File: config.mk
export PLATFORM = asap7
export DESIGN_NAME = mem_wb_skid_stage
export DESIGN_NICKNAME = d
export VERILOG_FILES = /design/src/rtl/mem_wb_skid_stage_pkg.sv /design/src/rtl/mem_wb_skid_stage_skid_buf.sv /design/src/rtl/mem_wb_skid_stage.sv
export SDC_FILE = /design/constraint.sdc
export NUM_CORES = 1
export LEC_CHECK = 0
export BUFFER_PORTS_ARGS = -buffer_cell BUFx2_ASAP7_75t_R
export CAP_MARGIN = 20
export CORE_ASPECT_RATIO = 1.25
export CORE_UTILIZATION = 50
export CORNER = TC
export CTS_BUF_LIST = BUFx16f_ASAP7_75t_R
export CTS_CLUSTER_DIAMETER = 5
export CTS_CLUSTER_SIZE = 30
export DETAILED_ROUTE_END_ITERATION = 8
export PLACE_DENSITY = 0.79
export SYNTH_ARGS = -nofsm -noshare
export SYNTH_HDL_FRONTEND = slang
export SYNTH_SLANG_ARGS = --single-unit
File: constraint.sdc
# times in ps, capacitances in fF
create_clock -name clk -period 297 [get_ports clk]
set_input_delay 44.55 -clock clk [delete_from_list [all_inputs] [get_ports clk]]
set_output_delay 44.55 -clock clk [all_outputs]
set_load 1 [all_outputs]
File: src/rtl/mem_wb_skid_stage_pkg.sv
// Shared MEM->WB definitions: default widths and the writeback control bundle
// reused by the pipeline-stage registers.
package mem_wb_skid_stage_pkg;

  localparam int WB_DATA_W     = 16;
  localparam int WB_REG_ADDR_W = 5;

  typedef struct packed {
    logic                     reg_write;
    logic                     mem_to_reg;
    logic [WB_REG_ADDR_W-1:0] write_reg;
  } wb_ctrl_t;

endpackage

File: src/rtl/mem_wb_skid_stage_skid_buf.sv
// Generic valid/ready/flush pipeline register of width W.
// Two-entry skid buffer with registered ready, or a single register.
module pipe_skid_buf #(
  parameter int W       = 8,
  parameter bit SKID_EN = 1'b1
) (
  input  logic         clk,
  input  logic         rst,
  input  logic         flush,
  input  logic         up_valid,
  output logic         up_ready,
  input  logic [W-1:0] up_data,
  output logic         dn_valid,
  input  logic         dn_ready,
  output logic [W-1:0] dn_data,
  output logic [1:0]   count
);

  logic head_valid;
  logic skid_valid;
  logic accept;
  logic consume;

  assign dn_valid = head_valid;
  assign accept   = up_valid & up_ready;
  assign consume  = head_valid & dn_ready;
  // skid can only be occupied while head is occupied
  assign count    = {head_valid & skid_valid, head_valid ^ skid_valid};

  generate
    if (SKID_EN) begin : g_skid
      logic [W-1:0] skid_data;

      assign up_ready = ~skid_valid;

      always_ff @(posedge clk or posedge rst) begin
        if (rst) begin
          head_valid <= 1'b0;
          skid_valid <= 1'b0;
          dn_data    <= '0;
          skid_data  <= '0;
        end else if (flush) begin
          head_valid <= 1'b0;
          skid_valid <= 1'b0;
        end else if (skid_valid) begin
          if (consume) begin
            dn_data    <= skid_data;
            skid_valid <= 1'b0;
          end
        end else if (!head_valid || consume) begin
          head_valid <= accept;
          if (accept) dn_data <= up_data;
        end else if (accept) begin
          skid_valid <= 1'b1;
          skid_data  <= up_data;
        end
      end
    end else begin : g_single
      assign skid_valid = 1'b0;
      assign up_ready   = ~head_valid | dn_ready;

      always_ff @(posedge clk or posedge rst) begin
        if (rst) begin
          head_valid <= 1'b0;
          dn_data    <= '0;
        end else if (flush) begin
          head_valid <= 1'b0;
        end else if (up_ready) begin
          head_valid <= up_valid;
          if (accept) dn_data <= up_data;
        end
      end
    end
  endgenerate

endmodule

File: src/rtl/mem_wb_skid_stage.sv
// MEM->WB pipeline stage: buffers the writeback bundle, selects the writeback
// data and qualifies the register-file write enable.
module mem_wb_skid_stage
  import mem_wb_skid_stage_pkg::*;
#(
  parameter int DATA_W      = WB_DATA_W,
  parameter int REG_ADDR_W  = WB_REG_ADDR_W,
  parameter bit SKID_EN     = 1'b1,
  parameter bit ZERO_REG_RO = 1'b1
) (
  input  logic                  clk,
  input  logic                  rst,
  input  logic                  i_valid_M,
  output logic                  o_ready,
  input  logic                  i_flush,
  input  logic                  i_REGWrite_M,
  input  logic                  i_MEMtoReg_M,
  input  logic [REG_ADDR_W-1:0] i_Write_Reg_M,
  input  logic [DATA_W-1:0]     i_DMEM_out,
  input  logic [DATA_W-1:0]     i_ALU_out,
  output logic                  o_valid_W,
  input  logic                  i_ready,
  output logic                  o_REGWrite_W,
  output logic                  o_MEMtoReg_W,
  output logic [REG_ADDR_W-1:0] o_Write_Reg_W,
  output logic [DATA_W-1:0]     o_DMEM_out,
  output logic [DATA_W-1:0]     o_ALU_out,
  output logic [DATA_W-1:0]     o_wb_data,
  output logic                  o_wb_en,
  output logic [1:0]            o_count
);

  localparam int W = $bits(wb_ctrl_t) + 2 * DATA_W;

  wb_ctrl_t          ctrl_m;
  wb_ctrl_t          ctrl_w;
  logic [DATA_W-1:0] dmem_w;
  logic [DATA_W-1:0] alu_w;
  logic [W-1:0]      data_m;
  logic [W-1:0]      data_w;
  logic              head_valid;
  logic              zero_dst;

  assign ctrl_m = '{reg_write: i_REGWrite_M, mem_to_reg: i_MEMtoReg_M, write_reg: i_Write_Reg_M};
  assign data_m = {ctrl_m, i_DMEM_out, i_ALU_out};

  pipe_skid_buf #(
    .W       (W),
    .SKID_EN (SKID_EN)
  ) u_buf (
    .clk      (clk),
    .rst      (rst),
    .flush    (i_flush),
    .up_valid (i_valid_M),
    .up_ready (o_ready),
    .up_data  (data_m),
    .dn_valid (head_valid),
    .dn_ready (i_ready),
    .dn_data  (data_w),
    .count    (o_count)
  );

  assign {ctrl_w, dmem_w, alu_w} = data_w;

  // payload may be stale after a flush, so every head field is masked by valid
  assign o_valid_W     = head_valid;
  assign o_REGWrite_W  = head_valid & ctrl_w.reg_write;
  assign o_MEMtoReg_W  = head_valid & ctrl_w.mem_to_reg;
  assign o_Write_Reg_W = head_valid ? ctrl_w.write_reg : '0;
  assign o_DMEM_out    = head_valid ? dmem_w : '0;
  assign o_ALU_out     = head_valid ? alu_w : '0;
  assign o_wb_data     = o_MEMtoReg_W ? o_DMEM_out : o_ALU_out;

  assign zero_dst = ZERO_REG_RO && (ctrl_w.write_reg == '0);
  assign o_wb_en  = head_valid & i_ready & ~i_flush & ctrl_w.reg_write & ~zero_dst;

endmodule

# Yosys cells after proc, flatten, opt, wreduce, memory -nomap -nowiden
# Cells that the tools add are included.
# totals
mem_bits_rw	0
register_bits	80
rom_bits	0
latch_bits	0
out_inout_bits	60
input_bits	44
mem_count	0
# classes
muxes	16
order_cmp	0
eq_ne	2
reduce_logical	9
div	0
shifts	0
bitwise	13
multipliers	0
addsub	0
# op_table
operator	n
2-to-1 mux 39 bit	4
2-to-1 mux 16 bit	3
AND 1 bit	8
2-to-1 mux 1 bit	8
AND reduction 4 bit	2
nonzero test 2 bit	3
logical NOT 5 bit	1
2-to-1 mux 5 bit	1
!= test 2 bit, second input constant	2
NOT 1 bit	4
AND reduction 2 bit	1
logical NOT 1 bit	1
logical OR 1 bit	1
XOR 1 bit	1

# Depth between registers and ports, before layout
# Gate-level depths: netlist (run 1).
# depth
ltp_word	6
ltp_mapped	6

# Modules after synthesis
# A second synthesis (run 1) with hierarchy kept.
# hier_totals
cells_unflattened	478
area_unflattened_um2	66.004
# modules_own_cells
mod	n_inst	cells_per_inst	area_per_inst_um2
pipe_skid_buf	1	394	57.460
mem_wb_skid_stage	1	84	8.544

# Worst setup path after synthesis (run 1)
# OpenSTA, ideal clock, no wires.
# synth_path
path_type	register to register
from	reg u_buf.skid_valid
to	reg u_buf.g_skid.skid_data[0]
arrival_ps	236.4
setup_slack_ps	41.8
stages_incl_launch_ff	7
path_cell_list	DFFASRHQNx1 NAND2x1 OR4x1 BUFx2 BUFx3 BUFx3 OA21x2
# synth_via
elab_chain_len	3
# synth_rtl
item	line	rtl
start, declared	mem_wb_skid_stage_skid_buf.sv:20	logic skid_valid;
start signal, assigned	mem_wb_skid_stage_skid_buf.sv:39	skid_valid <= 1'b0;
start signal, assigned	mem_wb_skid_stage_skid_buf.sv:44	skid_valid <= 1'b0;
start signal, assigned	mem_wb_skid_stage_skid_buf.sv:48	skid_valid <= 1'b0;
NOT 1 bit (no line) *	n/a	
AND 1 bit	mem_wb_skid_stage_skid_buf.sv:25	assign accept = up_valid & up_ready;
AND reduction 4 bit (no line) *	n/a	
end signal, assigned	mem_wb_skid_stage_skid_buf.sv:55	skid_data <= up_data;
end, declared	mem_wb_skid_stage_skid_buf.sv:32	logic [W-1:0] skid_data;
# Mark *: on every way between the ends. The rest lies on a longest branch, timed or not.
# A chain may end at the register's enable or synchronous reset.

# Worst setup path after layout (run 1)
# layout_path
from	reg u_buf.head_valid (netlist: u_buf.dn_valid)
to	out o_wb_data[6]
# layout_via
elab_chain_len	2
word_cells_on_any_way	4
cone_classes	mux (3); bitwise (1)
# layout_rtl
item	line	rtl
start, declared	mem_wb_skid_stage_skid_buf.sv:19	logic head_valid;
start signal, assigned	mem_wb_skid_stage_skid_buf.sv:51	head_valid <= accept;
2-to-1 mux 16 bit, or another cell as far along	mem_wb_skid_stage.sv:71	assign o_ALU_out = head_valid ? alu_w : '0;
2-to-1 mux 16 bit *	mem_wb_skid_stage.sv:72	assign o_wb_data = o_MEMtoReg_W ? o_DMEM_out : o_ALU_out;
end, declared	mem_wb_skid_stage.sv:28	output logic [DATA_W-1:0] o_wb_data,
# Marks and branches as above.

==> qor.txt, run 1 <==
Power density over the cells: 13,500 nW/um^2
Wire length of the first global-routing pass: 2190 um
Crit-path cells: BUFx6f -> BUFx6f -> NOR2x1 -> AND2x2 -> AO21x1 -> BUFx2
Total routing resource utilization after global routing: 9.85%
Clk Latency, worst-skew pair: 49 ps
Num Clock Sinks: 80
Worst Max-Slew Pin Slew: 120 ps
Kind of launch point of the worst setup path: register
Worst-path fanout max: 13
Number of standard cells in the final layout excluding fillers: 711
Number of iterations in the first detailed-routing pass: 3
Remaining number of nets flagged by the antenna check after routing: 0
Routed wire length: 1390 um
MaxCap Viol Count: 0
Largest net degree at the start of global routing: 79
Util after Layout: 64.4%
Maximum clock frequency: 3.44 GHz
Warnings, synthesis: 1
Final Cell Area: 79.5 um^2
Relative area change from synthesis to final layout: 27.0%
Period utilization: 97.8%
Distinct cell type count after synthesis: 21
Number of primary I/O pins: 104
Dpl hpwl: 1010 um
1st-iter DRT viols: 196
Min-delay worst type: input port to register
Clock tree from TritonCTS: built
Final hold vios: 0
Die area: 174 um^2
Yosys reg bits: 80
Cell type contributing the most total cell area after synthesis: DFFASRHQNx1_ASAP7_75t_R
Max Clock Skew: 5.04 ps
CP required: 252 ps
Crit path DAT: 246 ps
Hold_ws: 14.5 ps
Count of final max-slew check failures: 0
Number of clock buffers inserted by TritonCTS: 9
Proportion of layout cells with a drive suffix above 1: 38.0%
Die Height: 14.5 um
Number of cells in the design after placement: 689
Area share of the largest cell type after synthesis: 48.5%
Slowest CP cell: DFFASRHQNx1_ASAP7_75t_R
Synth Area per Inst: 0.143 um^2
Vias per cell: 6.41
CTS HTree Levels: 3
Post-route minimum period: 291 ps
Clock slew seen by the registers of the worst setup and hold paths: 11 ps
Pre-CTS worst setup slack: 27.7 ps
Number of buffers added on ports: 103
Total vias in the final route: 4,559
Crit Path Category: register to output pin
Cell at the root of the clock tree: BUFx16f_ASAP7_75t_R
Delay of the slowest cell on the worst path: 57 ps
CTS Buffer Depth: 2
Setup repair after global routing missed its margin: true
Kind of end point of the critical path: output pin
Remaining routing DRC violations: 0
Final sum of negative setup slack: 0 ps
Number of global-route vias before repair: 4,269
Post-synthesis sequential area ratio: 48.5%
Post-place instance area: 75.4 um^2
Starting utilization of the core area: 50.7%
Standard cell core area: 123 um^2
Most common library cell in the layout ignoring fill and taps: BUFx2_ASAP7_75t_R
Post-Syn Area: 62.6 um^2
Post-layout power: 1.07 mW
Placement row count: 46
Remaining max-slew budget at the tightest pin: 62.6%
Placer's final routability congestion estimate: 0.589
Routed length per placed instance: 1.95 um
Outcome: complete, no violations
Mapped Cells: 438
Post-layout nets: 659
Number of setup violations in the final report: 0
Leakage power of the design: 59.3 nW
Largest voltage drop on the vdd net: 5630 uV
CP dominant cell by count: BUFx6f_ASAP7_75t_R
Die width: 12.0 um
Worst Slack Setup Final: 6.49 ps
Highest-count cells in the layout ignoring fill and taps: 103 x BUFx2_ASAP7_75t_R, 80 x DFFASRHQNx1_ASAP7_75t_R, 80 x TIEHIx1_ASAP7_75t_R
Antenna diodes: 0
Overall overflow remaining after global route: 0
Leading cell types by total area after synthesis: DFFASRHQNx1_ASAP7_75t_R 48%, OA21x2_ASAP7_75t_R 13%, NAND2x1_ASAP7_75t_R 11%, NOR2x1_ASAP7_75t_R 11%, AO21x1_ASAP7_75t_R 8.0%
-- power breakdown --
| part | internal [mW] | switching (mW) | total [mW] |
|---|---|---|---|
| Sequential | 0.384 | 0.0669 | 0.451 |
| Clock | 0.213 | 0.130 | 0.343 |
| Combinational | 0.154 | 0.124 | 0.277 |
-- cell families (layout without fill, tap and decap cells) --
group | count (synthesis) | after routing | share of synthesized area [%]
AOI/OAI and AO/OA | 138 | 138 | 21.4
xor gates and xnor gates | 1 | 1 | 0.256
buffers and inverters | 41 | 143 | 4.94
DFF | 80 | 80 | 48.5
other | 1 | 80 | 0.0699
and+or+nand+nor | 177 | 177 | 24.9
-- synthesized netlist by cell type (all sizes together) --
library cell  instances
AOI21                 1
NAND2                79
BUF                  33
XOR2                  1
TIEHI                 1
OA211                 1
DFFASRHQN            80
AND5                  1
OA21                 78
NOR2                 78
OR5                   1
AOI221                1
AND2                 16
OR2                   1
INV                   8
AO21                 57
OR4                   1
-- worst paths after layout --
| check | to | cells after the start | slack (ps) | start |
|---|---|---|---|---|
| max reg2reg | u_buf.dn_data[2] | 5 | 11 | u_buf.skid_valid |
| min in group asynchronous | u_buf.g_skid.skid_data[35] | 2 | 17 | rst |
| max in group asynchronous | u_buf.dn_data[28] | 3 | 169 | rst |
| min reg2reg | u_buf.g_skid.skid_data[8] | 2 | 71 | u_buf.g_skid.skid_data[8] |
| min | u_buf.dn_valid | 2 | 14 | i_flush |
| max | o_wb_data[6] | 6 | 6 | u_buf.dn_valid |
-- per-layer routing --
metal / routed length (um) / vias to the layer above / track usage [%]
M1: - / 1697 / -
M2: 485 / 2518 / 21.5
M3: 669 / 278 / 19.3
M4: 142 / 66 / 2.89
M5: 89 / 0 / 4.86
M6: 0 / 0 / 0
M7: 0 / - / 0
-- cell type report --
| type | instances | area (um^2) |
|---|---|---|
| Timing Repair Buffer | 120 | 10.1 |
| Fill cell | 664 | 43.9 |
| Tap cell | 92 | 2.68 |
| Inverter | 8 | 0.394 |
| Clock inverter | 6 | 0.365 |
| Sequential cell | 80 | 30.3 |
| Tie cell | 80 | 3.50 |
| Multi-Input combinational cell | 316 | 29.2 |
| Clock buffer | 9 | 2.89 |
-- worst max-delay path, delay by kind of cell (launching register included) --
kind / cells / cell delay [ps]
AOI/OAI and AO/OA: 1 / 22
buffers and inverters: 3 / 70
DFF: 1 / 57
and+or+nand+nor: 2 / 46
-- repair_timing --
item,CTS,global route
resized for setup,1,2
cloned,2,0
setup buffers,5,0
hold buffers,0,0
endpoints found under the setup margin,16,1
-- registers in the layout, indices dropped and copies added, names as in the netlist --
register                count
u_buf.dn_valid              1
u_buf.g_skid.skid_data     39
u_buf.dn_data              39
u_buf.skid_valid            1
Note: power is estimated with default switching activity, not from simulation.
==> run 2: changes to the inputs <==
- CORE_UTILIZATION: 50 -> 40
- PLACE_DENSITY: 0.79 -> 0.67
==> run 2 against run 1 <==
Critical path depth unchanged. Sequential share of layout area down 0.83 points. Clock power up 3%. Sequential cell count unchanged. Power up 1.8%. Hold slack better by 1.2 ps. Via count up 1.1%. Critical endpoint is now o_wb_data[13]. Combinational power up 3%. Non-clock buffer count up 5. Die area up 21%. First-iteration DRC count down 51%.
==> qor.txt, run 2 (synthesized netlist as in run 1, its figures left out) <==
Clock slew seen by the registers of the worst setup and hold paths: 11 ps
Delay of the slowest cell on the worst path: 65 ps
Overall overflow remaining after global route: 0
Crit path DAT: 247 ps
Num Clock Sinks: 80
Min-delay worst type: input port to register
Routed length per placed instance: 1.98 um
CP dominant cell by count: BUFx12f_ASAP7_75t_R
Number of iterations in the first detailed-routing pass: 4
Final hold vios: 0
Placement row count: 51
Proportion of layout cells with a drive suffix above 1: 40.3%
Largest regs: u_buf.dn_data x39, u_buf.g_skid.skid_data x39
1st-iter DRT viols: 96
Total routing resource utilization after global routing: 8.15%
Power density over the cells: 13,400 nW/um^2
CTS HTree Levels: 3
Number of setup violations in the final report: 0
Antenna diodes: 0
Dpl hpwl: 1030 um
Vias per cell: 6.34
Kind of end point of the critical path: output pin
Worst Max-Slew Pin Slew: 110 ps
Crit Path Category: register to output pin
Relative area change from synthesis to final layout: 29.8%
Setup repair after global routing missed its margin: true
CP top delay family: buffers and inverters
Die width: 13.2 um
Worst Slack Setup Final: 5.44 ps
Remaining number of nets flagged by the antenna check after routing: 0
Remaining max-slew budget at the tightest pin: 65.5%
CTS Buffer Depth: 2
Placer's final routability congestion estimate: 0.615
Period utilization: 98.2%
Area of all sequential standard cells: 30.3 um^2
Clk Latency, worst-skew pair: 48 ps
Maximum clock frequency: 3.43 GHz
Number of buffers added on ports: 103
Number of primary I/O pins: 104
Post-layout nets: 664
Number of clock buffers inserted by TritonCTS: 9
MaxCap Viol Count: 0
Standard cell core area: 153 um^2
Largest net degree at the start of global routing: 79
Crit-path cells: BUFx3 -> BUFx12f -> BUFx12f -> NOR2x2 -> AO21x1 -> BUFx2
Worst-path fanout max: 8
Cell at the root of the clock tree: BUFx16f_ASAP7_75t_R
Leakage power of the design: 61.2 nW
Largest voltage drop on the vdd net: 6920 uV
Count of final max-slew check failures: 0
Slowest CP cell: DFFASRHQNx1_ASAP7_75t_R
Total vias in the final route: 4,611
Starting utilization of the core area: 40.8%
Die Height: 16.0 um
Max Clock Skew: 3.82 ps
Most common library cell in the layout ignoring fill and taps: BUFx2_ASAP7_75t_R
CP required: 252 ps
Post-route minimum period: 292 ps
Layout fillers: 825
Outcome: complete, no violations
Clock tree from TritonCTS: built
Highest-count cells in the layout ignoring fill and taps: 101 x BUFx2_ASAP7_75t_R, 80 x DFFASRHQNx1_ASAP7_75t_R, 80 x TIEHIx1_ASAP7_75t_R
Wire length of the first global-routing pass: 2220 um
Kind of launch point of the worst setup path: register
Remaining routing DRC violations: 0
Routed wire length: 1440 um
Pre-CTS worst setup slack: 25.7 ps
Area of the multi-input gates: 29.9 um^2
Post-layout power: 1.09 mW
Die area: 211 um^2
Bufs and invs on worst path: 4
Number of global-route vias before repair: 4,284
## run 2: changes by cell type in the layout (fill, tap and decap cells not counted), sizes merged
| cell | change |
|---|---|
| BUF | +5 |
| INV | +1 |
## run 2: final cells by class
type,instances,share of cell area (%)
multi-input cells,316,36.8
clock buffers,9,3.55
clock inverters,7,0.592
tie cells,80,4.31
well taps,102,3.66
inverters,8,0.485
repair buffers,125,13.3
flip-flops and latches,80,37.3
## run 2: repair_timing
item,in CTS,in global routing
setup endpoints to repair,25,53
gates resized for setup,0,22
pin swaps,0,0
setup buffers,2,4
gates cloned,0,2
hold buffers,0,0
## run 2: worst paths after layout
kind                                             from                          to  slack (ps)  cells after the start
max                                    u_buf.dn_valid               o_wb_data[13]           5                      6
max in group asynchronous                         rst            u_buf.dn_data[2]         179                      3
min                                           i_flush              u_buf.dn_valid          16                      2
max reg2reg                            u_buf.dn_valid           u_buf.dn_data[16]          10                      7
min in group asynchronous                         rst  u_buf.g_skid.skid_data[34]          17                      2
min reg2reg                u_buf.g_skid.skid_data[26]  u_buf.g_skid.skid_data[26]          71                      2
## run 2: layer usage
metal / routed length [um] / part of all wire (%) / GRT usage (%) / vias up
M4: 113 / 7.9 / 2.62 / 85
M5: 94 / 6.5 / 3.76 / 2
M1: - / - / - / 1708
M3: 718 / 50 / 16.0 / 283
M6: 0 / 0 / 0 / 0
M7: 0 / 0 / 0 / -
M2: 512 / 36 / 17.7 / 2533
## run 2: report_power, final
group          leakage, nW  switching (mW)  internal [mW]
clock network         5.09           0.137          0.215
logic                 41.5           0.125          0.159
registers             14.6          0.0705          0.384
## run 2: metrics by stage
step | hold slack (ps) | util, % | cell area, um^2 | std cells | setup TNS (ps)
floorplan | 39.2 | - | 66.0 | 517 | 0
global placement | 65.8 | 49.5 | 75.8 | 703 | 0
detailed placement | 65.4 | 49.5 | 75.8 | 703 | 0
CTS | 14.2 | 51.8 | 79.3 | 721 | 0
global route | 13.0 | 53.0 | 81.2 | 727 | -27.6
finish | 15.7 | 53.0 | 81.2 | 727 | 0
